Note: the PDK is modified. The flow below ran on IHP SG13G2 with a modified .lib file, in which the cells' delays, pin capacitances and power were randomly rescaled. The results are therefore not those of the original IHP SG13G2. The other PDK files (.lef, .gds, wire RC) are unchanged.

File: src/rtl/adsr_envelope.sv
// Linear ADSR envelope generator driven by a sample-rate tick strobe.
// Define ADSR_EXP_RELEASE_EN for an approximately exponential release tail.
module adsr_envelope #(
  parameter int W         = 12,
  parameter int EXP_SHIFT = 4
) (
  input  logic         clk,
  input  logic         reset_n,
  input  logic         tick,
  input  logic         gate,
  input  logic [W-1:0] attack_rate,
  input  logic [W-1:0] decay_rate,
  input  logic [W-1:0] sustain_level,
  input  logic [W-1:0] release_rate,
  output logic [W-1:0] env,
  output logic [2:0]   stage,
  output logic         active,
  output logic         env_tick
);

  typedef enum logic [2:0] {
    IDLE    = 3'd0,
    ATTACK  = 3'd1,
    DECAY   = 3'd2,
    SUSTAIN = 3'd3,
    RELEASE = 3'd4
  } stage_t;

`ifdef ADSR_EXP_RELEASE_EN
  localparam bit EXP_REL = 1'b1;
`else
  localparam bit EXP_REL = 1'b0;
`endif

  localparam logic [W:0] MAX_EXT = {1'b0, {W{1'b1}}};

  stage_t       state, state_nxt;
  logic [W-1:0] env_q, env_nxt;
  logic         env_tick_q, env_tick_nxt;
  logic         gate_d;
  logic         armed;
  logic         rise, fall;

  logic [W:0]   att_sum;
  logic [W:0]   dec_step;
  logic [W:0]   dec_floor;
  logic [W:0]   rel_step;

  // A zero rate still moves by one LSB, so the envelope never stalls.
  function automatic logic [W:0] step_of(input logic [W-1:0] rate);
    return {1'b0, rate} + {{W{1'b0}}, 1'b1};
  endfunction

  function automatic logic [W-1:0] sat_max(input logic [W:0] sum);
    return (sum >= MAX_EXT) ? MAX_EXT[W-1:0] : sum[W-1:0];
  endfunction

  function automatic logic [W-1:0] sat_sub(input logic [W-1:0] level,
                                           input logic [W:0]   step);
    logic [W:0] diff;
    diff = {1'b0, level} - step;
    return ({1'b0, level} <= step) ? '0 : diff[W-1:0];
  endfunction

  assign att_sum   = {1'b0, env_q} + step_of(attack_rate);
  assign dec_step  = step_of(decay_rate);
  assign dec_floor = {1'b0, sustain_level} + dec_step;
  assign rel_step  = EXP_REL ? (({1'b0, env_q} >> EXP_SHIFT) + step_of(release_rate))
                             : step_of(release_rate);

  // A gate already high when reset lifts must be seen low before it can retrigger.
  assign rise = gate & ~gate_d & armed;
  assign fall = ~gate & gate_d;

  always_comb begin
    state_nxt    = state;
    env_nxt      = env_q;
    env_tick_nxt = 1'b0;
    unique case (state)
      IDLE: begin
        if (rise) begin
          state_nxt = ATTACK;
        end else if (tick) begin
          env_nxt      = '0;
          env_tick_nxt = 1'b1;
        end
      end
      ATTACK: begin
        if (fall) begin
          state_nxt = RELEASE;
        end else if (tick) begin
          env_nxt      = sat_max(att_sum);
          env_tick_nxt = 1'b1;
          if (att_sum >= MAX_EXT) state_nxt = DECAY;
        end
      end
      DECAY: begin
        if (fall) begin
          state_nxt = RELEASE;
        end else if (tick) begin
          env_tick_nxt = 1'b1;
          if ({1'b0, env_q} <= dec_floor) begin
            env_nxt   = sustain_level;
            state_nxt = SUSTAIN;
          end else begin
            env_nxt = sat_sub(env_q, dec_step);
          end
        end
      end
      SUSTAIN: begin
        if (fall) begin
          state_nxt = RELEASE;
        end else if (tick) begin
          env_nxt      = sustain_level;
          env_tick_nxt = 1'b1;
        end
      end
      RELEASE: begin
        if (rise) begin
          state_nxt = ATTACK;
        end else if (tick) begin
          env_nxt      = sat_sub(env_q, rel_step);
          env_tick_nxt = 1'b1;
          if ({1'b0, env_q} <= rel_step) state_nxt = IDLE;
        end
      end
      default: begin
        state_nxt = IDLE;
        env_nxt   = '0;
      end
    endcase
  end

  always_ff @(posedge clk or negedge reset_n) begin
    if (!reset_n) begin
      state      <= IDLE;
      env_q      <= '0;
      env_tick_q <= 1'b0;
      gate_d     <= 1'b0;
      armed      <= 1'b0;
    end else begin
      state      <= state_nxt;
      env_q      <= env_nxt;
      env_tick_q <= env_tick_nxt;
      gate_d     <= gate;
      armed      <= armed | ~gate;
    end
  end

  assign env      = env_q;
  assign stage    = state;
  assign active   = (state != IDLE);
  assign env_tick = env_tick_q;

endmodule

File: config.mk
export PLATFORM = ihp-sg13g2
export DESIGN_NAME = adsr_envelope
export DESIGN_NICKNAME = d
export VERILOG_FILES = /design/src/rtl/adsr_envelope.sv
export SDC_FILE = /design/constraint.sdc
export NUM_CORES = 1
export LEC_CHECK = 0
export ABC_AREA = 0
export BUFFER_PORTS_ARGS = -buffer_cell sg13g2_buf_2
export CAP_MARGIN = 10
export CORE_MARGIN = 20
export CORE_UTILIZATION = 58
export DETAILED_ROUTE_END_ITERATION = 12
export GPL_TIMING_DRIVEN = 0
export LIB_FILES = /design/modified/sg13g2_stdcell_typ_1p20V_25C.lib
export PLACE_DENSITY_LB_ADDON = 0.2
export SLEW_MARGIN = 20
export SYNTH_ARGS = -nofsm -noshare
export SYNTH_HDL_FRONTEND = slang
export SYNTH_SLANG_ARGS = --single-unit
File: constraint.sdc
create_clock -name clk -period 3.75 [get_ports clk]
set_input_delay 0.1875 -clock clk [delete_from_list [all_inputs] [get_ports clk]]
set_output_delay 0.1875 -clock clk [all_outputs]
set_load 0.05 [all_outputs]
File: ihp-sg13g2_excerpts/config.mk
# Some lines of ihp-sg13g2/config.mk
# The design's config.mk overrides what is set with ?=.
export DONT_USE_CELLS += \
sg13g2_lgcp_1 \
sg13g2_sighold \
sg13g2_slgcp_1 \
sg13g2_dfrbp_2
export IO_PLACER_V ?= Metal2
export IO_PLACER_H ?= Metal3
export MIN_ROUTING_LAYER    ?= Metal2
export MAX_ROUTING_LAYER    ?= Metal5
File: ihp-sg13g2_excerpts/tech.lef
# Some lines of ihp-sg13g2/lef/sg13g2_tech.lef
LAYER Metal2
  TYPE ROUTING ;
  DIRECTION VERTICAL ;
  PITCH 0.48 ;
  WIDTH 0.20 ;
END Metal2
LAYER Metal3
  TYPE ROUTING ;
  DIRECTION HORIZONTAL ;
  PITCH 0.42 ;
  WIDTH 0.20 ;
END Metal3
LAYER Metal4
  TYPE ROUTING ;
  DIRECTION VERTICAL ;
  PITCH 0.48 ;
  WIDTH 0.20 ;
END Metal4
LAYER Metal5
  TYPE ROUTING ;
  DIRECTION HORIZONTAL ;
  PITCH 0.42 ;
  WIDTH 0.20 ;
END Metal5
# Some lines of ihp-sg13g2/lef/sg13g2_stdcell.lef
SITE CoreSite
  CLASS CORE ;
  SIZE 0.48 BY 3.78 ;
END CoreSite
File: ihp-sg13g2_excerpts/setRC.tcl
# Some lines of ihp-sg13g2/setRC.tcl
# kohm/um and pF/um, for estimates until the routed wires are extracted.
set_layer_rc -layer Metal2 -resistance 2.53519E-03 -capacitance 1.69121E-04
set_layer_rc -layer Metal3 -resistance 1.54329E-03 -capacitance 1.82832E-04
set_layer_rc -layer Metal4 -resistance 6.31424E-04 -capacitance 1.66454E-04
set_layer_rc -layer Metal5 -resistance 6.84051E-04 -capacitance 8.57431E-05
set_wire_rc -signal -resistance 2.07259E-03 -capacitance 1.73072E-04
set_wire_rc -clock -resistance 2.48603E-03 -capacitance 1.44812E-04
File: ihp-sg13g2_excerpts/modified/cells.lib
/* modified .lib (not the original values) */
/* Excerpt of the modified library that the flow read. It holds, for a selection of cell families,
   the type with the most instances after synthesis (run 1). It also covers part of the worst setup
   path after layout (run 1). Some of that path's arcs have their delay table, with only the index
   points near the path's slews and loads. Of an arc's conditions, only those that set its delay on
   the path are kept. The other tables are samples, cut to their first index points. Everything else
   is left out. */
/* /design/modified/sg13g2_stdcell_typ_1p20V_25C.lib (modified) */
library (sg13g2_stdcell_typ_1p20V_25C) {
  delay_model : table_lookup;
  capacitive_load_unit (1,pf);
  leakage_power_unit : "1pW";
  time_unit : "1ns";
  voltage_unit : "1V";
  input_threshold_pct_fall : 50;
  input_threshold_pct_rise : 50;
  nom_voltage : 1.2;
  output_threshold_pct_fall : 50;
  output_threshold_pct_rise : 50;
  slew_lower_threshold_pct_fall : 20;
  slew_lower_threshold_pct_rise : 20;
  slew_upper_threshold_pct_fall : 80;
  slew_upper_threshold_pct_rise : 80;
  power_lut_template (POWER_7x7ds1) {
    variable_1 : input_transition_time;
    variable_2 : total_output_net_capacitance;
  }
  lu_table_template (TIMING_DELAY_7x7ds1) {
    variable_1 : input_net_transition;
    variable_2 : total_output_net_capacitance;
  }
  power_lut_template (passive_POWER_7x1ds1) {
    variable_1 : input_transition_time;
  }
  cell (sg13g2_a21o_1) {
    area : 12.7008;
    pin (X) {
      direction : "output";
      function : "((A1*A2)+B1)";
      max_capacitance : 0.3;
      timing () {
        related_pin : "A1";
        timing_sense : positive_unate;
        timing_type : combinational;
        when : "!B1";
        cell_fall (TIMING_DELAY_7x7ds1) {
          index_1 ("0.0186, 0.0966");
          index_2 ("0.001, 0.0234, 0.039");
          values ( \
            "0.0966329, 0.163454, 0.200948", \
            "0.12801, 0.195542, 0.233221" \
          );
        }
      }
    }
    pin (A1) {
      direction : "input";
      capacitance : 0.00266323;
    }
    pin (A2) {
      direction : "input";
      capacitance : 0.00275119;
    }
    pin (B1) {
      direction : "input";
      capacitance : 0.002579;
    }
  }
  cell (sg13g2_a21oi_1) {
    area : 9.072;
    cell_leakage_power : 76.6996;
    pin (Y) {
      direction : "output";
      function : "!((A1*A2)+B1)";
      max_capacitance : 0.3;
    }
    pin (A1) {
      direction : "input";
      capacitance : 0.00295364;
    }
    pin (A2) {
      direction : "input";
      capacitance : 0.0029885;
    }
    pin (B1) {
      direction : "input";
      capacitance : 0.00282072;
    }
  }
  cell (sg13g2_and2_1) {
    area : 9.072;
    cell_leakage_power : 79.8138;
    pin (X) {
      direction : "output";
      function : "(A*B)";
      max_capacitance : 0.3;
    }
    pin (A) {
      direction : "input";
      capacitance : 0.00244086;
    }
    pin (B) {
      direction : "input";
      capacitance : 0.00243468;
    }
  }
  cell (sg13g2_and4_1) {
    area : 14.5152;
    pin (X) {
      direction : "output";
      function : "(A*B*C*D)";
      max_capacitance : 0.3;
      timing () {
        related_pin : "D";
        timing_sense : positive_unate;
        timing_type : combinational;
        cell_rise (TIMING_DELAY_7x7ds1) {
          index_1 ("0.174, 0.3294");
          index_2 ("0.001, 0.0234");
          values ( \
            "0.259643, 0.375942", \
            "0.303196, 0.423236" \
          );
        }
      }
    }
    pin (A) {
      direction : "input";
      capacitance : 0.00227498;
    }
    pin (B) {
      direction : "input";
      capacitance : 0.00239596;
    }
    pin (C) {
      direction : "input";
      capacitance : 0.00239154;
    }
    pin (D) {
      direction : "input";
      capacitance : 0.00239918;
    }
  }
  cell (sg13g2_buf_1) {
    area : 7.2576;
    cell_leakage_power : 66.1902;
    pin (X) {
      direction : "output";
      function : "A";
      max_capacitance : 0.3;
    }
    pin (A) {
      direction : "input";
      capacitance : 0.00282924;
    }
  }
  cell (sg13g2_buf_8) {
    area : 23.5872;
    pin (X) {
      direction : "output";
      function : "A";
      max_capacitance : 2.4;
      timing () {
        related_pin : "A";
        timing_sense : positive_unate;
        timing_type : combinational;
        cell_rise (TIMING_DELAY_7x7ds1) {
          index_1 ("0.0186, 0.0966");
          index_2 ("0.001, 0.1872");
          values ( \
            "0.0838056, 0.193066", \
            "0.140518, 0.251543" \
          );
        }
      }
    }
    pin (A) {
      direction : "input";
      capacitance : 0.0107072;
    }
  }
  cell (sg13g2_dfrbpq_1) {
    area : 48.9888;
    cell_leakage_power : 510.516;
    pin (Q) {
      direction : "output";
      function : "IQ";
      max_capacitance : 0.3;
      timing () {
        related_pin : "CLK";
        timing_sense : non_unate;
        timing_type : rising_edge;
        cell_rise (TIMING_DELAY_7x7ds1) {
          index_1 ("0.0186, 0.0966, 0.174");
          index_2 ("0.001, 0.0234, 0.039");
          values ( \
            "0.278235, 0.39437, 0.471472", \
            "0.345112, 0.46227, 0.539579", \
            "0.390803, 0.507745, 0.585034" \
          );
        }
      }
    }
    pin (CLK) {
      direction : "input";
      capacitance : 0.00337901;
      internal_power () {
        rise_power (passive_POWER_7x1ds1) {
          index_1 ("0.0186, 0.0966");
          values ( \
            "0.00673855, 0.0065029" \
          );
        }
      }
    }
    pin (D) {
      direction : "input";
      capacitance : 0.00173194;
    }
    pin (RESET_B) {
      direction : "input";
      capacitance : 0.00620573;
    }
    ff (IQ,IQN) {
      clear : "RESET_B'";
      clocked_on : "CLK";
      next_state : "D";
    }
  }
  cell (sg13g2_inv_1) {
    area : 5.4432;
    cell_leakage_power : 47.2524;
    pin (Y) {
      direction : "output";
      function : "!(A)";
      max_capacitance : 0.3;
      timing () {
        related_pin : "A";
        timing_sense : negative_unate;
        timing_type : combinational;
        cell_rise (TIMING_DELAY_7x7ds1) {
          index_1 ("0.0186, 0.0966, 0.174");
          index_2 ("0.001, 0.0234");
          values ( \
            "0.0213873, 0.0882928", \
            "0.0414267, 0.132474", \
            "0.0514377, 0.167471" \
          );
        }
      }
    }
    pin (A) {
      direction : "input";
      capacitance : 0.00378503;
    }
  }
  cell (sg13g2_mux2_1) {
    area : 18.144;
    cell_leakage_power : 275.9;
    pin (X) {
      direction : "output";
      function : "(!S*A0)+(S*A1)";
      max_capacitance : 0.3;
      timing () {
        related_pin : "A0";
        timing_sense : positive_unate;
        timing_type : combinational;
        cell_rise (TIMING_DELAY_7x7ds1) {
          index_1 ("0.0186, 0.0966");
          index_2 ("0.001, 0.0234, 0.039");
          values ( \
            "0.0909821, 0.172309, 0.223429", \
            "0.13188, 0.213591, 0.264821" \
          );
        }
      }
    }
    pin (A0) {
      direction : "input";
      capacitance : 0.00280836;
    }
    pin (A1) {
      direction : "input";
      capacitance : 0.00291346;
    }
    pin (S) {
      direction : "input";
      capacitance : 0.00510081;
    }
  }
  cell (sg13g2_nand2_1) {
    area : 7.2576;
    cell_leakage_power : 95.8698;
    pin (Y) {
      direction : "output";
      function : "!(A*B)";
      max_capacitance : 0.3;
    }
    pin (A) {
      direction : "input";
      capacitance : 0.00285707;
    }
    pin (B) {
      direction : "input";
      capacitance : 0.00294834;
    }
  }
  cell (sg13g2_nand3_1) {
    area : 9.072;
    pin (Y) {
      direction : "output";
      function : "!(A*B*C)";
      max_capacitance : 0.3;
      timing () {
        related_pin : "B";
        timing_sense : negative_unate;
        timing_type : combinational;
        cell_fall (TIMING_DELAY_7x7ds1) {
          index_1 ("0.0186, 0.0966, 0.174");
          index_2 ("0.001, 0.0234");
          values ( \
            "0.0831711, 0.294283", \
            "0.123709, 0.347981", \
            "0.150442, 0.397193" \
          );
        }
      }
    }
    pin (A) {
      direction : "input";
      capacitance : 0.00285097;
    }
    pin (B) {
      direction : "input";
      capacitance : 0.0029794;
    }
    pin (C) {
      direction : "input";
      capacitance : 0.00294938;
    }
  }
  cell (sg13g2_nor2_1) {
    area : 7.2576;
    cell_leakage_power : 68.8265;
    pin (Y) {
      direction : "output";
      function : "!(A+B)";
      max_capacitance : 0.3;
    }
    pin (A) {
      direction : "input";
      capacitance : 0.00279743;
    }
    pin (B) {
      direction : "input";
      capacitance : 0.00268554;
    }
  }
  cell (sg13g2_nor2_2) {
    area : 10.8864;
    pin (Y) {
      direction : "output";
      function : "!(A+B)";
      max_capacitance : 0.3;
      timing () {
        related_pin : "A";
        timing_sense : negative_unate;
        timing_type : combinational;
        cell_rise (TIMING_DELAY_7x7ds1) {
          index_1 ("0.0186, 0.0966");
          index_2 ("0.001, 0.0234, 0.039, 0.0648");
          values ( \
            "0.0614556, 0.165677, 0.236434, 0.352936", \
            "0.0978558, 0.213561, 0.28556, 0.402722" \
          );
        }
      }
    }
    pin (A) {
      direction : "input";
      capacitance : 0.00533905;
    }
    pin (B) {
      direction : "input";
      capacitance : 0.00515597;
    }
  }
  cell (sg13g2_o21ai_1) {
    area : 9.072;
    cell_leakage_power : 87.3816;
    pin (Y) {
      direction : "output";
      function : "!((A1+A2)*B1)";
      max_capacitance : 0.3;
      timing () {
        related_pin : "A1";
        timing_sense : negative_unate;
        timing_type : combinational;
        cell_rise (TIMING_DELAY_7x7ds1) {
          index_1 ("0.0186, 0.0966, 0.174");
          index_2 ("0.001, 0.0234");
          values ( \
            "0.0862255, 0.288479", \
            "0.122999, 0.330281", \
            "0.14691, 0.366057" \
          );
        }
      }
      internal_power () {
        related_pin : "B1";
        rise_power (POWER_7x7ds1) {
          index_1 ("0.0186, 0.0966, 0.174");
          index_2 ("0.001, 0.0234, 0.039");
          values ( \
            "0.00157079, 0.00204713, 0.00204006", \
            "0.00142854, 0.00182821, 0.00186435", \
            "0.00156606, 0.00169404, 0.00182051" \
          );
        }
      }
    }
    pin (A1) {
      direction : "input";
      capacitance : 0.00445045;
    }
    pin (A2) {
      direction : "input";
      capacitance : 0.00440959;
    }
    pin (B1) {
      direction : "input";
      capacitance : 0.00423671;
    }
  }
  cell (sg13g2_or2_1) {
    area : 9.072;
    cell_leakage_power : 120.64;
    pin (X) {
      direction : "output";
      function : "(A+B)";
      max_capacitance : 0.3;
      timing () {
        related_pin : "A";
        timing_sense : positive_unate;
        timing_type : combinational;
        cell_rise (TIMING_DELAY_7x7ds1) {
          index_1 ("0.0186, 0.0966, 0.174");
          index_2 ("0.001, 0.0234");
          values ( \
            "0.0884957, 0.192075", \
            "0.146843, 0.251244", \
            "0.18447, 0.290236" \
          );
        }
      }
    }
    pin (A) {
      direction : "input";
      capacitance : 0.00237;
    }
    pin (B) {
      direction : "input";
      capacitance : 0.00220524;
    }
  }
  cell (sg13g2_xnor2_1) {
    area : 14.5152;
    cell_leakage_power : 157.761;
    pin (Y) {
      direction : "output";
      function : "!(A^B)";
      max_capacitance : 0.3;
      timing () {
        related_pin : "A";
        timing_sense : non_unate;
        timing_type : combinational;
        cell_rise (TIMING_DELAY_7x7ds1) {
          index_1 ("0.0186, 0.0966, 0.174, 0.3294");
          index_2 ("0.001, 0.0234");
          values ( \
            "0.0718029, 0.246068", \
            "0.108158, 0.28853", \
            "0.130742, 0.325204", \
            "0.160882, 0.390076" \
          );
        }
      }
      internal_power () {
        related_pin : "B";
        rise_power (POWER_7x7ds1) {
          index_1 ("0.0186, 0.0966, 0.174");
          index_2 ("0.001, 0.0234, 0.039");
          values ( \
            "0.00572736, 0.00570355, 0.00557361", \
            "0.00548458, 0.00559809, 0.0055705", \
            "0.0054886, 0.00560812, 0.00556853" \
          );
        }
      }
    }
    pin (A) {
      direction : "input";
      capacitance : 0.00742076;
    }
    pin (B) {
      direction : "input";
      capacitance : 0.00671657;
    }
  }
}
(results with the modified .lib)
# Word-level counts from Yosys, hierarchy flattened
# Index checks and enable logic that the tools add are counted.
dict set report totals {
  in_bits 52
  register_bits 18
}
dict set report classes {
  muxes 31
  reduce_logical 6
  n_bitwise 6
  n_addsub 7
  n_lt_le_gt_ge 4
  n_eq_ne 22
}
# op count
set ops {}
lappend ops {{$mux W12} 14}
lappend ops {{$pmux W12 S5} 1}
lappend ops {{$add A12 B1 Y13 const B} 3}
lappend ops {{$le A12 B13 Y1} 3}
lappend ops {{$mux W3} 11}
lappend ops {{$add A12 B13 Y13} 2}
lappend ops {{$ne A2 B2 Y1 const B} 12}
lappend ops {{$sub A12 B12 Y12} 2}
lappend ops {{$ne A3 B3 Y1 const B} 6}
lappend ops {{$pmux W3 S5} 1}
lappend ops {{$ge A13 B12 Y1 const B} 1}
lappend ops {{$reduce_and A10 Y1} 1}
lappend ops {{$reduce_and A8 Y1} 1}
lappend ops {{$eq A3 B2 Y1 const B} 2}
lappend ops {{$and A1 B1 Y1} 3}
lappend ops {{$eq A3 B1 Y1 const B} 1}
lappend ops {{$eq A3 B3 Y1 const B} 1}
lappend ops {{$logic_not A3 Y1} 1}
lappend ops {{$mux W1} 3}
lappend ops {{$reduce_bool A3 Y1} 1}
lappend ops {{$reduce_or A3 Y1} 1}
lappend ops {{$not A1 Y1} 2}
lappend ops {{$pmux W1 S2} 1}
lappend ops {{$reduce_or A2 Y1} 1}
lappend ops {{$or A1 B1 Y1} 1}

# Logic depth before layout (Yosys ltp)
# Gate-level depths: netlist (run 1).
dict set report logic_depth {
  depth_word 7
  mapped_depth 20
}

# Worst setup path after synthesis (run 1)
# Ideal clock, no wire load.
dict set report synth_timing {
  kind {register to register}
  startpoint {register env_q[0] (netlist: env[0])}
  endpoint {register env_q[5] (netlist: env[5])}
  setup_slack_ns -0.264
  setup_time_ns 0.252
  path_buffers 6
  stages_incl_launch_ff 21
  arrival_time_ns 3.762
  cell_sequence {dfrbpq_1 > buf_4 > o21ai_1 > a221oi_1 > a221oi_1 > buf_1 > a221oi_1 > buf_2 > o21ai_1 > and2_1 > buf_1 > o21ai_1 > a21o_1 > nand4_1 > and3_1 > buf_1 > a21o_1 > buf_4 > nand2b_1 > nor3_1 > a221oi_1}
}
dict set report synth_between {
  elab_chain_cells 6
  word_cells_on_any_way 18
  cone_classes {3 x add/sub; 4 x order compare; 11 x mux}
}
# element line_no
set synth_rtl {}
lappend synth_rtl {{start, declared} 38} ;# logic [W-1:0] env_q, env_nxt;
lappend synth_rtl {{start signal, assigned} 143} ;# env_q <= env_nxt;
lappend synth_rtl {{$add A12 B13 Y13 (tied with other cells)} 65} ;# assign att_sum = {1'b0, env_q} + step_of(attack_rate);
lappend synth_rtl {{$ge A13 B12 Y1 / $mux W12 (equally long branches)} {55, 62}}
lappend synth_rtl {{$mux W12, on equally long branches} {55, 102}}
lappend synth_rtl {{$mux W12, on equally long branches} {91, 100}}
lappend synth_rtl {{$mux W12, on equally long branches} {89, 98}}
lappend synth_rtl {{$pmux W12 S5 *} 79} ;# unique case (state)
# Mark *: on every way between the ends. The rest lies on a longest branch, timed or not. The select of a mux whose other input is x is not followed.
# A chain may end at the register's enable or synchronous reset.

# Final worst setup path (run 1)
dict set report layout_timing {
  startpoint {input decay_rate[2]}
  endpoint {register env_q[6] (netlist: env[6])}
}
dict set report layout_between {
  elab_chain_cells 7
  word_cells_on_any_way 10
  cone_classes {3 x add/sub; 2 x order compare; 5 x mux}
}
# element line_no
set layout_rtl {}
lappend layout_rtl {{start, declared} 12} ;# input logic [W-1:0] decay_rate,
lappend layout_rtl {{$add A12 B1 Y13 *} 51} ;# return {1'b0, rate} + {{W{1'b0}}, 1'b1};
lappend layout_rtl {{$add A12 B13 Y13 (tied with other cells)} 67} ;# assign dec_floor = {1'b0, sustain_level} + dec_step;
lappend layout_rtl {{$le A12 B13 Y1 / $mux W12 (equally long branches)} {102, 62}}
lappend layout_rtl {{$mux W12 *} 102} ;# if ({1'b0, env_q} <= dec_floor) begin
lappend layout_rtl {{$mux W12 *} 100} ;# end else if (tick) begin
lappend layout_rtl {{$mux W12 *} 98} ;# if (fall) begin
lappend layout_rtl {{$pmux W12 S5 *} 79}
# Marks and branches as above.

# Cells and area after synthesis (run 1), for the excerpt's cell types
# cell_type count total_area_um2
set synth_cell_usage {}
lappend synth_cell_usage {nor2_1 87 631.4}
lappend synth_cell_usage {o21ai_1 81 734.8}
lappend synth_cell_usage {nand2_1 78 566.1}
lappend synth_cell_usage {a21oi_1 75 680.4}
lappend synth_cell_usage {xnor2_1 56 812.9}
lappend synth_cell_usage {buf_1 49 355.6}
lappend synth_cell_usage {inv_1 48 261.3}
lappend synth_cell_usage {nand3_1 41 372.0}
lappend synth_cell_usage {a21o_1 26 330.2}
lappend synth_cell_usage {and2_1 26 235.9}
lappend synth_cell_usage {dfrbpq_1 18 881.8}
lappend synth_cell_usage {buf_8 13 306.6}
lappend synth_cell_usage {and4_1 13 188.7}
lappend synth_cell_usage {or2_1 12 108.9}
lappend synth_cell_usage {mux2_1 9 163.3}
lappend synth_cell_usage {nor2_2 3 32.7}
lappend synth_cell_usage {{other types (21)} 298 3515.1}
lappend synth_cell_usage {total 933 10177.5}

# Slew, load and delay along the final worst setup path (run 1)
# With extracted wires. A load is pins plus wire; the timer also models wire resistance, so a delay can differ from the table's value at that load.
dict set report layout_launch {
  kind {input to register}
  input_arrival_ns 0.1875
}
# cell_type pins edge_in_out input_wire_delay_ns input_transition_ns fanout load_pF cell_delay_ns
set layout_path_arcs {}
lappend layout_path_arcs {buf_8 {A to X} {rise to rise} 0.0001 0.0002 5 0.0274 0.0858}
lappend layout_path_arcs {nand3_1 {B to Y} {rise to fall} 0.0002 0.0383 1 0.0048 0.1294}
lappend layout_path_arcs {buf_2 {A to X} {fall to fall} 0.0000 0.0992 2 0.0201 0.1863}
lappend layout_path_arcs {buf_8 {A to X} {fall to fall} 0.0004 0.0664 2 0.0321 0.1452}
lappend layout_path_arcs {buf_16 {A to X} {fall to fall} 0.0005 0.0424 7 0.0410 0.1223}
lappend layout_path_arcs {nor2_2 {A to Y} {fall to rise} 0.0003 0.0361 6 0.0324 0.2169}
lappend layout_path_arcs {and4_1 {D to X} {rise to rise} 0.0008 0.2853 1 0.0046 0.3099}
lappend layout_path_arcs {buf_1 {A to X} {rise to rise} 0.0000 0.0644 4 0.0256 0.2117}
lappend layout_path_arcs {xnor2_1 {A to Y} {rise to rise} 0.0006 0.1657 2 0.0136 0.2363}
lappend layout_path_arcs {xnor2_1 {B to Y} {rise to fall} 0.0002 0.2162 1 0.0081 0.1715}
lappend layout_path_arcs {xnor2_1 {B to Y} {fall to fall} 0.0001 0.1124 1 0.0040 0.1591}
lappend layout_path_arcs {buf_2 {A to X} {fall to fall} 0.0000 0.0935 7 0.0308 0.2045}
lappend layout_path_arcs {a22oi_1 {A2 to Y} {fall to rise} 0.0007 0.0904 1 0.0047 0.1166}
lappend layout_path_arcs {nand4_1 {B to Y} {rise to fall} 0.0000 0.0967 1 0.0036 0.1849}
lappend layout_path_arcs {and4_1 {D to X} {fall to fall} 0.0000 0.1838 3 0.0111 0.2402}
lappend layout_path_arcs {a21o_1 {A1 to X} {fall to fall} 0.0001 0.0678 2 0.0179 0.1668}
lappend layout_path_arcs {a21oi_2 {A2 to Y} {fall to rise} 0.0004 0.0753 3 0.0204 0.1361}
lappend layout_path_arcs {buf_2 {A to X} {rise to rise} 0.0002 0.1485 2 0.0231 0.2166}
lappend layout_path_arcs {buf_2 {A to X} {rise to rise} 0.0004 0.0901 2 0.0157 0.1697}
lappend layout_path_arcs {a221oi_1 {A1 to Y} {rise to fall} 0.0002 0.0666 1 0.0073 0.1079}
lappend layout_path_arcs {a221oi_1 {C1 to Y} {fall to rise} 0.0001 0.0975 1 0.0098 0.1646}
dict set report layout_capture {
  arrival_time_ns 3.8757
  t_required_ns 3.7803
  setup_slack_ns -0.0954
}

(results with the modified .lib)
==> results of run 1 <==
==> worst min path at each step <==
stage                     slack, ns               end  depth (start not counted)
final                          0.04  gate_d$_DFF_PN0_                          1
after global routing           0.02  gate_d$_DFF_PN0_                          1
after CTS                      0.03  gate_d$_DFF_PN0_                          1
after detailed placement       0.38  gate_d$_DFF_PN0_                          1
after global placement         0.38  gate_d$_DFF_PN0_                          1
after floorplan                0.24  gate_d$_DFF_PN0_                          0
==> layout make-up <==
class                   instances  area (um^2)  share of cell area
repair buffers                202         2100               0.167
clock inverters                 2         10.9            0.000867
clock buffers                   6         79.8             0.00635
plain buffers                  74          969              0.0771
inverters                      48          269              0.0214
multi-input cells             778         8250               0.657
flip-flops and latches         18          891              0.0709
==> power groups by stage <==
stage	clock (uW)	sequential, uW	combinational [uW]
2_1_floorplan	0	400	1350
3_3_place_gp	0	284	1910
3_5_place_dp	0	285	2020
4_1_cts	101	287	2130
5_1_grt	111	305	2490
6_report	98.9	299	2280
==> metrics by stage <==
stage | power (uW) | util | setup TNS [ns] | cells
floorplan | 1750 | - | 0 | 933
finish | 2670 | 0.741 | -0.313 | 1128
global placement | 2200 | 0.629 | -6.81 | 984
CTS | 2520 | 0.699 | -0.0156 | 1096
detailed placement | 2300 | 0.653 | -17.84 | 1039
global route | 2910 | 0.741 | -3.08 | 1128
==> metal layers <==
| metal | wire length, um | share of wire | vias up |
|---|---|---|---|
| Metal1 | - | - | 3738 |
| Metal2 | 13700 | 0.48 | 3526 |
| Metal4 | 3110 | 0.11 | 21 |
| Metal3 | 11800 | 0.41 | 551 |
| Metal5 | 180 | 0.0062 | - |
==> critical path: stages <==
cell      delay [ns]
buf_8           0.09
nand3_1         0.13
buf_2           0.19
buf_8           0.15
buf_16          0.12
nor2_2          0.22
and4_1          0.31
buf_1           0.21
xnor2_1         0.24
xnor2_1         0.17
xnor2_1         0.16
buf_2           0.20
a22oi_1         0.12
nand4_1         0.18
and4_1          0.24
a21o_1          0.17
a21oi_2         0.14
buf_2           0.22
buf_2           0.17
a221oi_1        0.11
a221oi_1        0.16
==> what timing repair did <==
action | CTS | global route
pin swaps | 52 | 71
setup buffers | 60 | 38
resized for setup | 75 | 55
hold endpoints to repair | 0 | 0
setup endpoints to repair | 15 | 15
==> registers in the layout, indices dropped and copies added, names as in the netlist <==
register,cells
stage,3
armed,1
gate_d,1
env_tick,1
env,12
==> cells in the final DEF (no fill, tap or decap), types with 33 or more instances in the layout <==
| cell type | n |
|---|---|
| a221oi_1 | 45 |
| xnor2_1 | 56 |
| inv_1 | 46 |
| buf_2 | 83 |
| nand3_1 | 41 |
| a22oi_1 | 33 |
| a21oi_1 | 68 |
| nand2_1 | 77 |
| nor2_1 | 83 |
| buf_1 | 143 |
| o21ai_1 | 81 |
==> cells by family (layout without fill, tap and decap cells) <==
kind of cell	count (synthesis)	in the layout	share of synthesized area
and+or+nand+nor	437	437	0.404
AOI/OAI and AO/OA	260	260	0.271
buffers and inverters	137	332	0.120
xor gates and xnor gates	72	72	0.103
DFF	18	18	0.0866
muxes	9	9	0.0160
==> results list, run 1 <==
- Using the TritonRoute via totals, the vias-per-cell ratio works out to 6.95.
* First-pass GRT wire length: 43200 um
* Static Leak: 0.348 uW
* Count of standard-cell rows: 34
- During placement, the flow inserted port buffers numbering 51.
- Along the worst path, the maximum fanout reaches 7.
- Cts-stage hold buffer count: 0
* Synthesized flop and latch total: 18
* Initial antenna violation count: 0
- Of all cell types, the one taking the most synthesized area is dfrbpq_1.
- For the pin with the worst max-slew slack, the measured transition is 0.540 ns.
- Worst slack, placed: -1.50 ns
- Clock net sink count: 18
- Maximum count of clock buffers along a single path: 2
- Via count: 7836
- Design internal power: 964 uW
* Count of fill cells added during filler insertion: 863
* Synthesized netlist cell count: 933
* Overall routing resource usage: 0.123
- Placer Congestion: 0.517
- At the worst endpoint, the required time is 3.78 ns.
- Tap insertion was completed with 0 tapcells.
- At the later pin of the worst-skew pair, clock insertion delay measures 0.32 ns.
* Max-cap violations: 0
- The startpoint identified for the worst hold timing path is gate.
- The finished cells cover 12600 um^2.
- Horizontal extent of the die: 172 um
* Area share of the largest cell type after synthesis: 0.0866
* Cell chosen for the clock root: buf_4
- Post-synth top cells: 87 x nor2_1, 81 x o21ai_1, 78 x nand2_1
- The number of global-route vias before repair was 6877.
- Following the worst setup path forward leads to its endpoint at env[6]$_DFFE_PN0P_.
- Arrival time at the worst endpoint: 3.88 ns
- After the first detailed-routing iteration, the DRC count stood at 566.
- After clock tree synthesis, the clock-pin slew on the worst setup and hold paths is 0.08 ns.
- A synthesized cell averages 10.9 um^2.
* Die Area: 29700 um^2
- Of the total power, registers draw 0.112.
- Post-DR wirelength/cell: 25.6 um
- Part of the cycle the worst path needs: 1.03
* Status: finished with violations
- Setup repair after global routing could not meet its margin everywhere.
- Inserted Clock Buffers: 5
* Metal2 usage in global routing: 0.319
- DPL Wire Length: 21700 um
* Register-to-register setup slack: -0.02 ns
- Clock tree from TritonCTS: done
- Headroom to the max-slew limit came out at 0.785.
- The worst-case IR drop observed on VDD is 6.45 mV.
- Combinational group share of total power: 0.851
- 0 antenna diodes ended up in the layout.
- In this run the power density over the cells is 213 nW/um^2.
* Violated checks: negative setup slack
- After global routing the overflow that remains totals 0.
- The cell area that synthesis handed to floorplanning was 10200 um^2.
- Category of the critical setup timing path: in -> reg
* Max-slew violations: 0
- Number of iterations in the first detailed-routing pass: 5
- The tightest min-delay check is of the in -> reg type.
- Die Span Y: 172 um
* Number of endpoints failing setup at the final stage: 8
* Most Used Layer, Global Route: Metal2
- The worst setup path is launched from an input port.
- In this run the critical register-to-register path is captured at env[8]$_DFFE_PN0P_.
- Of the total power, the clock network draws 0.037.
- Layout Skew: 0.0109 ns
- Entering global routing, the biggest net connects 9 pins.
* Kind of capture point of the worst setup path: register
- Cells on worst reg2reg path: 17
* Least setup slack across all paths after layout: -0.0954 ns
* Worst slack on hold paths: 0.0436 ns
- Yosys instantiated no cell more often than nor2_1.
- I/O pin count: 69
- The number of nets handed over by synthesis was 985.
- Antenna Violating Nets Remaining: 0
- Routing usage on Metal3: 0.185
* R2r startpoint: env[0]$_DFFE_PN0P_
- In this run, distinct cell masters in the synthesized netlist total 37.
- Net Sw Power: 1710 uW
- Net Sw Frac: 0.639
- Worst setup path startpoint: decay_rate[2]
- The region available for standard cell placement spans 17000 um^2.
* Max H-tree Level: 2
* Portion of the post-synthesis area used by sequential elements: 0.0866
- Total wirelength of the detailed-routed design: 28900 um
- By area the synthesized netlist is led by dfrbpq_1 8.7%, xnor2_1 8.0%, o21ai_1 7.2%.
- For this run, the number of Yosys warnings is 1.
* Fmax: 260 MHz
- For the finished layout, the period the worst path requires is 3.85 ns.
- Pins over their fanout limit: 0
* Effective utilization at floorplan: 0.600
- Placement-stage cell area: 11100 um^2
- Count of unresolved DRC violations after routing: 0
* Final Hold Vio Count: 0
- In the final layout, the share of cells above drive strength 1 is 0.180.
* Net count reported at finish: 1179
- The most used flip-flop cell after synthesis is dfrbpq_1.
- Metal4 Resource Use GR: 0.00542
* Layout area overhead: 23.4%
(Power assumes the default switching activity.)
==> run 2, diff against run 1 <==
--- a/config.mk
+++ b/config.mk
@@ -5,11 +5,11 @@
 export SDC_FILE = /design/constraint.sdc
 export NUM_CORES = 1
 export LEC_CHECK = 0
-export ABC_AREA = 0
+export ABC_AREA = 1
 export BUFFER_PORTS_ARGS = -buffer_cell sg13g2_buf_2
 export CAP_MARGIN = 10
 export CORE_MARGIN = 20
-export CORE_UTILIZATION = 58
+export CORE_UTILIZATION = 55
 export DETAILED_ROUTE_END_ITERATION = 12
 export GPL_TIMING_DRIVEN = 0
 export LIB_FILES = /design/modified/sg13g2_stdcell_typ_1p20V_25C.lib
(results with the modified .lib)
==> run 2 against run 1 <==
Net effect: maximum frequency is 8.2% higher; sequential cell count unchanged; critical endpoint is now env[5]$_DFFE_PN0P_; clock power decreased by 13%; sequential power rose by 7.0%; largest power group unchanged; clock skew decreased by 0.0058 ns; worst hold slack worse by 0.010 ns; area after synthesis decreased by 36%; the run now ends clean; largest cell class unchanged.
==> results list, run 2 <==
- Clock net sink count: 18
- The first global-routing pass estimated 25100 um of wire.
* Synthesized netlist cell count: 675
* Transition time at the pin with the least slew margin: 0.666 ns
* Worst slack, placed: -0.724 ns
- Across the VDD grid, the largest voltage drop is 4.46 mV.
* Die Area: 22100 um^2
- Top-count cell post-synth: inv_1
* Worst hold path startpoint: gate
- The first TritonRoute pass finished after 4 iterations.
- Fill cells in the final layout number 692.
- Setup repair after global routing could not meet its margin everywhere.
- At the worst endpoint, the arrival time is 3.64 ns.
* Effective utilization at floorplan: 0.567
* Synthesis warning total: 1
- Area share of the largest cell type after synthesis: 0.160
* I/O pin count: 69
- Status: complete, no violations
- The area growth from synthesis to layout is 18.1%.
- In the final layout, flip-flops and latches occupy 887 um^2.
- Post-synthesis mux area share: 0
- The number of global-route vias before repair was 4125.
* Largest area contributor in the synthesized netlist: a21oi_1
- The netlist uses 31 different library cells.
- The worst pin sits at a relative slew slack of 0.734.
* Cell chosen for the clock root: buf_4
* Register-to-register setup slack: 0.20 ns
- Portion of the post-synthesis area used by sequential elements: 0.135
- TritonCTS built the clock tree.
- The H-tree generated during clock tree synthesis spans 2 levels.
- The most critical setup path has its startpoint at env[2]$_DFFE_PN0P_.
- Kind of start point of the critical path: register
- The clock arrives with 0.00511 ns of skew.
- After synthesis, the largest family of logic cells by area is simple AND/OR/NAND/NOR gates.
- In this run, synthesis produced a sequential element count of 18.
- For the worst-skew pair, the clock arrives at the later sink with an insertion delay of 0.32 ns.
* Placer Congestion: 0.520
* Flip-flop count of the largest register after layout: 12
* Worst reg2reg endpoint: env[5]$_DFFE_PN0P_
* Share of the synthesized area in compound gates (AO/OA/AOI/OAI): 0.213
- The critical path is of the reg -> reg type.
* Inserted Clock Buffers: 5
- The initial antenna violation count is 0.
- The number of nets handed over by synthesis was 727.
* Xor/xnor cell area share of the yosys netlist: 0.114
- Via count: 4368
- In this run the deepest clock path goes through 2 buffers.
* Vias per cell: 5.59
- Largest cells by area after synthesis: a21oi_1 16%, dfrbpq_1 14%, nor2_1 12%
* Commonest register cell after synthesis: dfrbpq_1
- In this run the vertical extent of the chip is 149 um.
* Total wirelength of the detailed-routed design: 16000 um
- Count of standard-cell rows: 28
- Cells on worst reg2reg path: 23
* Fmax: 281 MHz
* Number of endpoints failing setup at the final stage: 0
* Kind of capture point of the worst setup path: register
- Net count reported at finish: 833
- Buffers inserted to repair hold after CTS numbered 0.
- In this run the cell area of the synthesized design comes to 6510 um^2.
* Leading cell type in the layout, fill and taps excluded: inv_1
- Across every metal layer, demand over resource in global routing totals 0.0970.
- Count of unresolved DRC violations after routing: 0
- Total congestion overflow: 0
* R2r startpoint: env[2]$_DFFE_PN0P_
- Synthesized-area fraction occupied by and/or/nand/nor cells: 0.392
- Req. time, crit path: 3.84 ns
- The design received a total of 0 well taps at floorplan.
- The tightest min-delay check is of the in -> reg type.
- Detailed placement finished with a half-perimeter wire length of 13300 um.
- Dividing the final minimum period by the clock period gives 0.947.
* Multi-input combinational cell area: 4780 um^2
* Final core utilization: 0.669
* Leading cell types in the layout, fill and taps excluded: 136 x inv_1, 107 x a21oi_1, 105 x nor2_1
* Post-synth top cells: 136 x inv_1, 115 x a21oi_1, 112 x nor2_1
- In this run the remaining antenna-violating nets after routing total 0.
- # diodes: 0
- Summed over all cells, the static leakage comes to 0.283 uW.
- Post-DR wirelength/cell: 20.5 um
- Post-route minimum period: 3.55 ns
* Largest net degree at the start of global routing: 9
- Worst-path fanout max: 8
* Avg Inst Size Synth: 9.64 um^2
- Pins over their fanout limit: 0
* Clock slew at reported path FFs: 0.07 ns
- Max-slew violations: 0
- Power spread over the standard cell area amounts to 244 nW/um^2.
* Final Hold Vio Count: 0
- The critical path ends at env[5]$_DFFE_PN0P_.
- The region available for standard cell placement spans 11500 um^2.
- In this run the horizontal extent of the chip is 149 um.
- Share of post-route cells with drive strength above 1: 0.214
* Least setup slack across all paths after layout: 0.197 ns
* Port bufs: 67
- Max-cap violations: 0
- After the first detailed-routing iteration, the DRC count stood at 290.
==> run 2: area by class of cell <==
type,count,share of cell area
multi-input combinational,500,0.622
timing repair buffer,99,0.123
sequential,18,0.115
inverter,147,0.108
buffer,10,0.0208
clock buffer,5,0.00944
clock inverter,2,0.00142
==> run 2: report_power, final <==
part	internal, uW	total, uW	switching, uW
clock	31.0	85.6	54.4
sequential	241	320	79.0
combinational	418	1470	1050
==> run 2: logic make-up (layout without fill, tap and decap cells) <==
| family | after synthesis | in the layout |
|---|---|---|
| AND/OR/NAND/NOR | 304 | 304 |
| flip-flops | 18 | 18 |
| XOR/XNOR | 51 | 51 |
| buffers and inverters | 157 | 263 |
| AO/OA/AOI/OAI | 145 | 145 |
==> run 2: worst min-delay path by stage <==
stage,endpoint,cells past startpoint
2_1_floorplan,gate_d$_DFF_PN0_,0
3_3_place_gp,gate_d$_DFF_PN0_,1
3_5_place_dp,gate_d$_DFF_PN0_,1
4_1_cts,gate_d$_DFF_PN0_,1
5_1_grt,gate_d$_DFF_PN0_,1
6_report,gate_d$_DFF_PN0_,1
==> run 2: layer usage <==
layer | GRT usage | vias up | routed length (um)
Metal5 | 0 | - | 23
Metal4 | 0.00276 | 7 | 790
Metal3 | 0.142 | 147 | 6560
Metal2 | 0.258 | 1889 | 8640
Metal1 | - | 2325 | -
==> run 2: through the flow <==
stage / hold WS, ns / cell area, um^2 / TNS [ns] / std cells / total power, uW
detailed placement: 0.369 / 7200 / -7.46 / 754 / 1670
finish: 0.0335 / 7690 / 0 / 781 / 1870
floorplan: 0.245 / 6510 / 0 / 675 / 1310
CTS: 0.0247 / 7370 / 0 / 765 / 1790
global placement: 0.367 / 7120 / -0.657 / 742 / 1610
global route: 0.00971 / 7690 / -0.646 / 781 / 2050
==> run 2: repair_timing <==
| action | 4_1_cts | 5_1_grt |
|---|---|---|
| pin swaps | 4 | 30 |
| endpoints found under the setup margin | 15 | 15 |
| setup buffers | 4 | 16 |
| gates resized for setup | 15 | 31 |
==> run 2: worst max-delay path, stage by stage (launching register included) <==
cell,delay (ns)
dfrbpq_2,0.37
buf_8,0.15
inv_1,0.08
xnor2_1,0.18
nor2b_2,0.27
a21oi_1,0.11
a21oi_2,0.12
inv_1,0.05
a21oi_1,0.14
inv_1,0.06
a21oi_1,0.14
a21oi_2,0.13
a21oi_2,0.12
inv_1,0.07
a21oi_2,0.11
nand2_1,0.11
a21oi_1,0.12
nand2_1,0.13
a21oi_2,0.16
buf_8,0.17
buf_4,0.19
a21oi_1,0.09
nand2b_1,0.16
a22oi_1,0.09
==> run 3, diff against run 2 <==
--- a/config.mk
+++ b/config.mk
@@ -14,7 +14,9 @@
 export GPL_TIMING_DRIVEN = 0
 export LIB_FILES = /design/modified/sg13g2_stdcell_typ_1p20V_25C.lib
 export PLACE_DENSITY_LB_ADDON = 0.2
+export RECOVER_POWER = 50
 export SLEW_MARGIN = 20
 export SYNTH_ARGS = -nofsm -noshare
 export SYNTH_HDL_FRONTEND = slang
 export SYNTH_SLANG_ARGS = --single-unit
+export TNS_END_PERCENT = 5
(results with the modified .lib)
==> run 3 against run 2 <==
Net effect: non-clock buffer count down 1; critical path type unchanged; critical path depth is the same; clock skew up 0.0013 ns; first-iteration DRC count rose by 0.69%.
==> results list, run 3 (synthesis results as in run 2) <==
- The number of global-route vias before repair came to 4123.
- The repair_antennas step left the layout with diodes totalling 0.
- The path with the worst hold slack has its endpoint at gate_d$_DFF_PN0_.
- Category of the critical setup timing path: reg -> reg
- Layout Skew: 0.00645 ns
- Via count: 4414
* Post-route minimum period: 3.56 ns
* R2r startpoint: env[2]$_DFFE_PN0P_
- In the layout the commonest cells are 136 x inv_1, 107 x a21oi_1, 106 x nor2_1.
- Worst path max stage delay: 0.37 ns
- The multi-input combinational cells in the finished layout cover a total of 4770 um^2.
* Final Hold Vio Count: 0
- After detailed routing, the number of remaining DRC violations is 0.
- Initial antenna violation count: 0
- Based on the critical path, the design can be clocked at up to 281 MHz.
- Final standard cell area without fillers: 7670 um^2
- Design internal power: 687 uW
* Worst-path cell chain: buf_8, inv_1, xnor2_1, nor2b_2, a21oi_1, a21oi_2, inv_1, a21oi_1, inv_1, a21oi_1, a21oi_2, a21oi_2, inv_1, a21oi_2, nand2_1, a21oi_1, nand2_1, a21oi_2, buf_8, buf_4, a21oi_1, nand2b_1, a22oi_1
- Summing all placed instances gives a cell area of 7200 um^2.
- Of the total power, registers draw 0.172.
- The first detailed-routing pass ran for 5 iterations.
- Counting instances, the worst hold path has a depth of 1.
- Setup violations remaining at the end of the flow were counted as 0.
* Worst reg2reg endpoint: env[5]$_DFFE_PN0P_
- Vias per cell: 5.66
- CTS built an H-tree with a depth of 2.
- Across the VDD grid, the largest voltage drop is 4.46 mV.
- In the final design database the tool counted 832 nets.
- The tool flagged a number of max-cap violations equal to 0.
- Worst hold path startpoint: gate
- Cts-stage hold buffer count: 0
* Clock tree from TritonCTS: done
* Delay-heaviest family, CP: compound AO/OA/AOI/OAI gates
- In the final layout, the share of cells above drive strength 1 is 0.209.
- The clock passes through at most 2 buffers.
- Horizontal extent of the die: 149 um
- Input and output buffers added on the ports amount to 67.
- The worst pin sits at a relative slew slack of 0.734.
- Total congestion overflow: 0
- Compared with the post-synthesis result, the final layout area differs by 17.8%.
* Antenna Violating Nets Remaining: 0
* Power Dens Cells: 243 nW/um^2
- Dividing the detail-routed wire length by the instance count gives 20.3 um.
* Die Area: 22100 um^2
- In this run, the number of DRC markers left after iteration 0 of detailed routing was 292.
- Tap insertion was completed with 0 tapcells.
- Register-to-register setup slack: 0.19 ns
- The initialized floorplan defines 28 standard-cell rows.
- Final core utilization: 0.668
- Overall routing resource usage: 0.0970
- Share of total power in the clock network: 0.046
- At the end of routability-driven placement, the weighted congestion stood at 0.520.
* Count of fill cells added during filler insertion: 695
- The final layout contains routed wiring with a total length of 15900 um.
- CTS placed an instance of buf_4 at the clock tree root.
- Part of the cycle the worst path needs: 0.948
- Cells on worst reg2reg path: 23
- Buffers inserted during clock tree synthesis total 5.
- Measured along the y axis, the die boundary spans 149 um.
* Transition time at the pin with the least slew margin: 0.666 ns
* Combinational group share of total power: 0.782
- The slowest stage of the critical path belongs to the cell dfrbpq_2.
* Flip-flop count of the largest register after layout: 12
* Clock net sink count: 18
* Arrival time at the worst endpoint: 3.64 ns
* Kind of capture point of the worst setup path: register
* Leading cell type in the layout, fill and taps excluded: inv_1
- For the worst setup path, the data required time is 3.84 ns.
- RSZ-0062 raised after global routing: true
- The min-delay analysis places its worst path in the category in -> reg.
- DPL Wire Length: 13300 um
- First-pass GRT wire length: 25100 um
- Of the total power, the share spent switching nets is 0.631.
- FF+latch area: 887 um^2
* Worst-path fanout max: 8
* Std-Cell Core Area: 11500 um^2
* Clock slew at reported path FFs: 0.06 ns
- Max-slew violations: 0
* Combined buffer and inverter count along the critical path: 7
- Largest net degree at the start of global routing: 9
- The max-fanout violation count came to 0.
- The flow ran to the end, and the final reports show no timing, DRC or antenna violations.
- I/O pin count: 69
* Net Sw Power: 1180 uW
- STA classifies the critical path startpoint as a register.
- For this configuration, the core starts out at a cell density of 0.567.
* Static Leak: 0.283 uW
- Clock latency on the worst-skew pair: 0.32 ns
run 3: worst max path at each step:
stage / start / end / slack [ns] / depth (start not counted)
floorplan: env[0]$_DFFE_PN0P_ / env[8]$_DFFE_PN0P_ / 0.07 / 21
global placement: env[0]$_DFFE_PN0P_ / env[4]$_DFFE_PN0P_ / -0.09 / 23
detailed placement: decay_rate[1] / env[11]$_DFFE_PN0P_ / -0.72 / 30
CTS: decay_rate[1] / env[10]$_DFFE_PN0P_ / -0.004 / 30
global route: decay_rate[0] / env[10]$_DFFE_PN0P_ / -0.1 / 29
finish: env[2]$_DFFE_PN0P_ / env[5]$_DFFE_PN0P_ / 0.19 / 23
run 3: power groups by stage:
stage          sequential, uW  clock [uW]  combinational [uW]
3_5_place_dp              323           0                1350
6_report                  320        85.9                1460
2_1_floorplan             437           0                 873
5_1_grt                   329        96.1                1610
4_1_cts                   318        87.4                1380
3_3_place_gp              320           0                1290
run 3: stage by stage:
step | cells | TNS (ns) | total power (uW) | setup slack (ns) | hold WS (ns)
6_report | 780 | 0 | 1860 | 0.195 | 0.0495
5_1_grt | 780 | -0.818 | 2040 | -0.0975 | 0.0379
4_1_cts | 765 | -0.00401 | 1790 | -0.00401 | 0.0247
3_5_place_dp | 754 | -7.46 | 1670 | -0.724 | 0.369
3_3_place_gp | 742 | -0.657 | 1610 | -0.0894 | 0.367
2_1_floorplan | 675 | 0 | 1310 | 0.0660 | 0.245
run 3: repair_timing:
action,4_1_cts,5_1_grt
gates cloned,0,0
pin swaps,2,22
resized for setup,14,30
setup endpoints to repair,15,15
setup buffers,4,15
run 3: final cells by class:
class                           instances  area share
Inverter                              147       0.108
Timing Repair Buffer                   98       0.122
Buffer                                 10      0.0208
Multi-Input combinational cell        500       0.622
Clock inverter                          2     0.00142
Sequential cell                        18       0.116
Clock buffer                            5     0.00947
run 3: metal layers:
metal,up-vias,global-route usage,wire length (um)
Metal2,1908,0.258,8420
Metal3,172,0.142,6500
Metal5,-,0,51
Metal4,7,0.00276,895
Metal1,2327,-,-
run 3: worst register-to-register path, stage delays in order (launching register included):
cell and delay, ns:
dfrbpq_2 0.37, buf_8 0.15, inv_1 0.08, xnor2_1 0.18
nor2b_2 0.27, a21oi_1 0.11, a21oi_2 0.12, inv_1 0.05
a21oi_1 0.14, inv_1 0.06, a21oi_1 0.14, a21oi_2 0.13
a21oi_2 0.12, inv_1 0.07, a21oi_2 0.11, nand2_1 0.11
a21oi_1 0.12, nand2_1 0.13, a21oi_2 0.16, buf_8 0.17
buf_4 0.19, a21oi_1 0.09, nand2b_1 0.16, a22oi_1 0.09
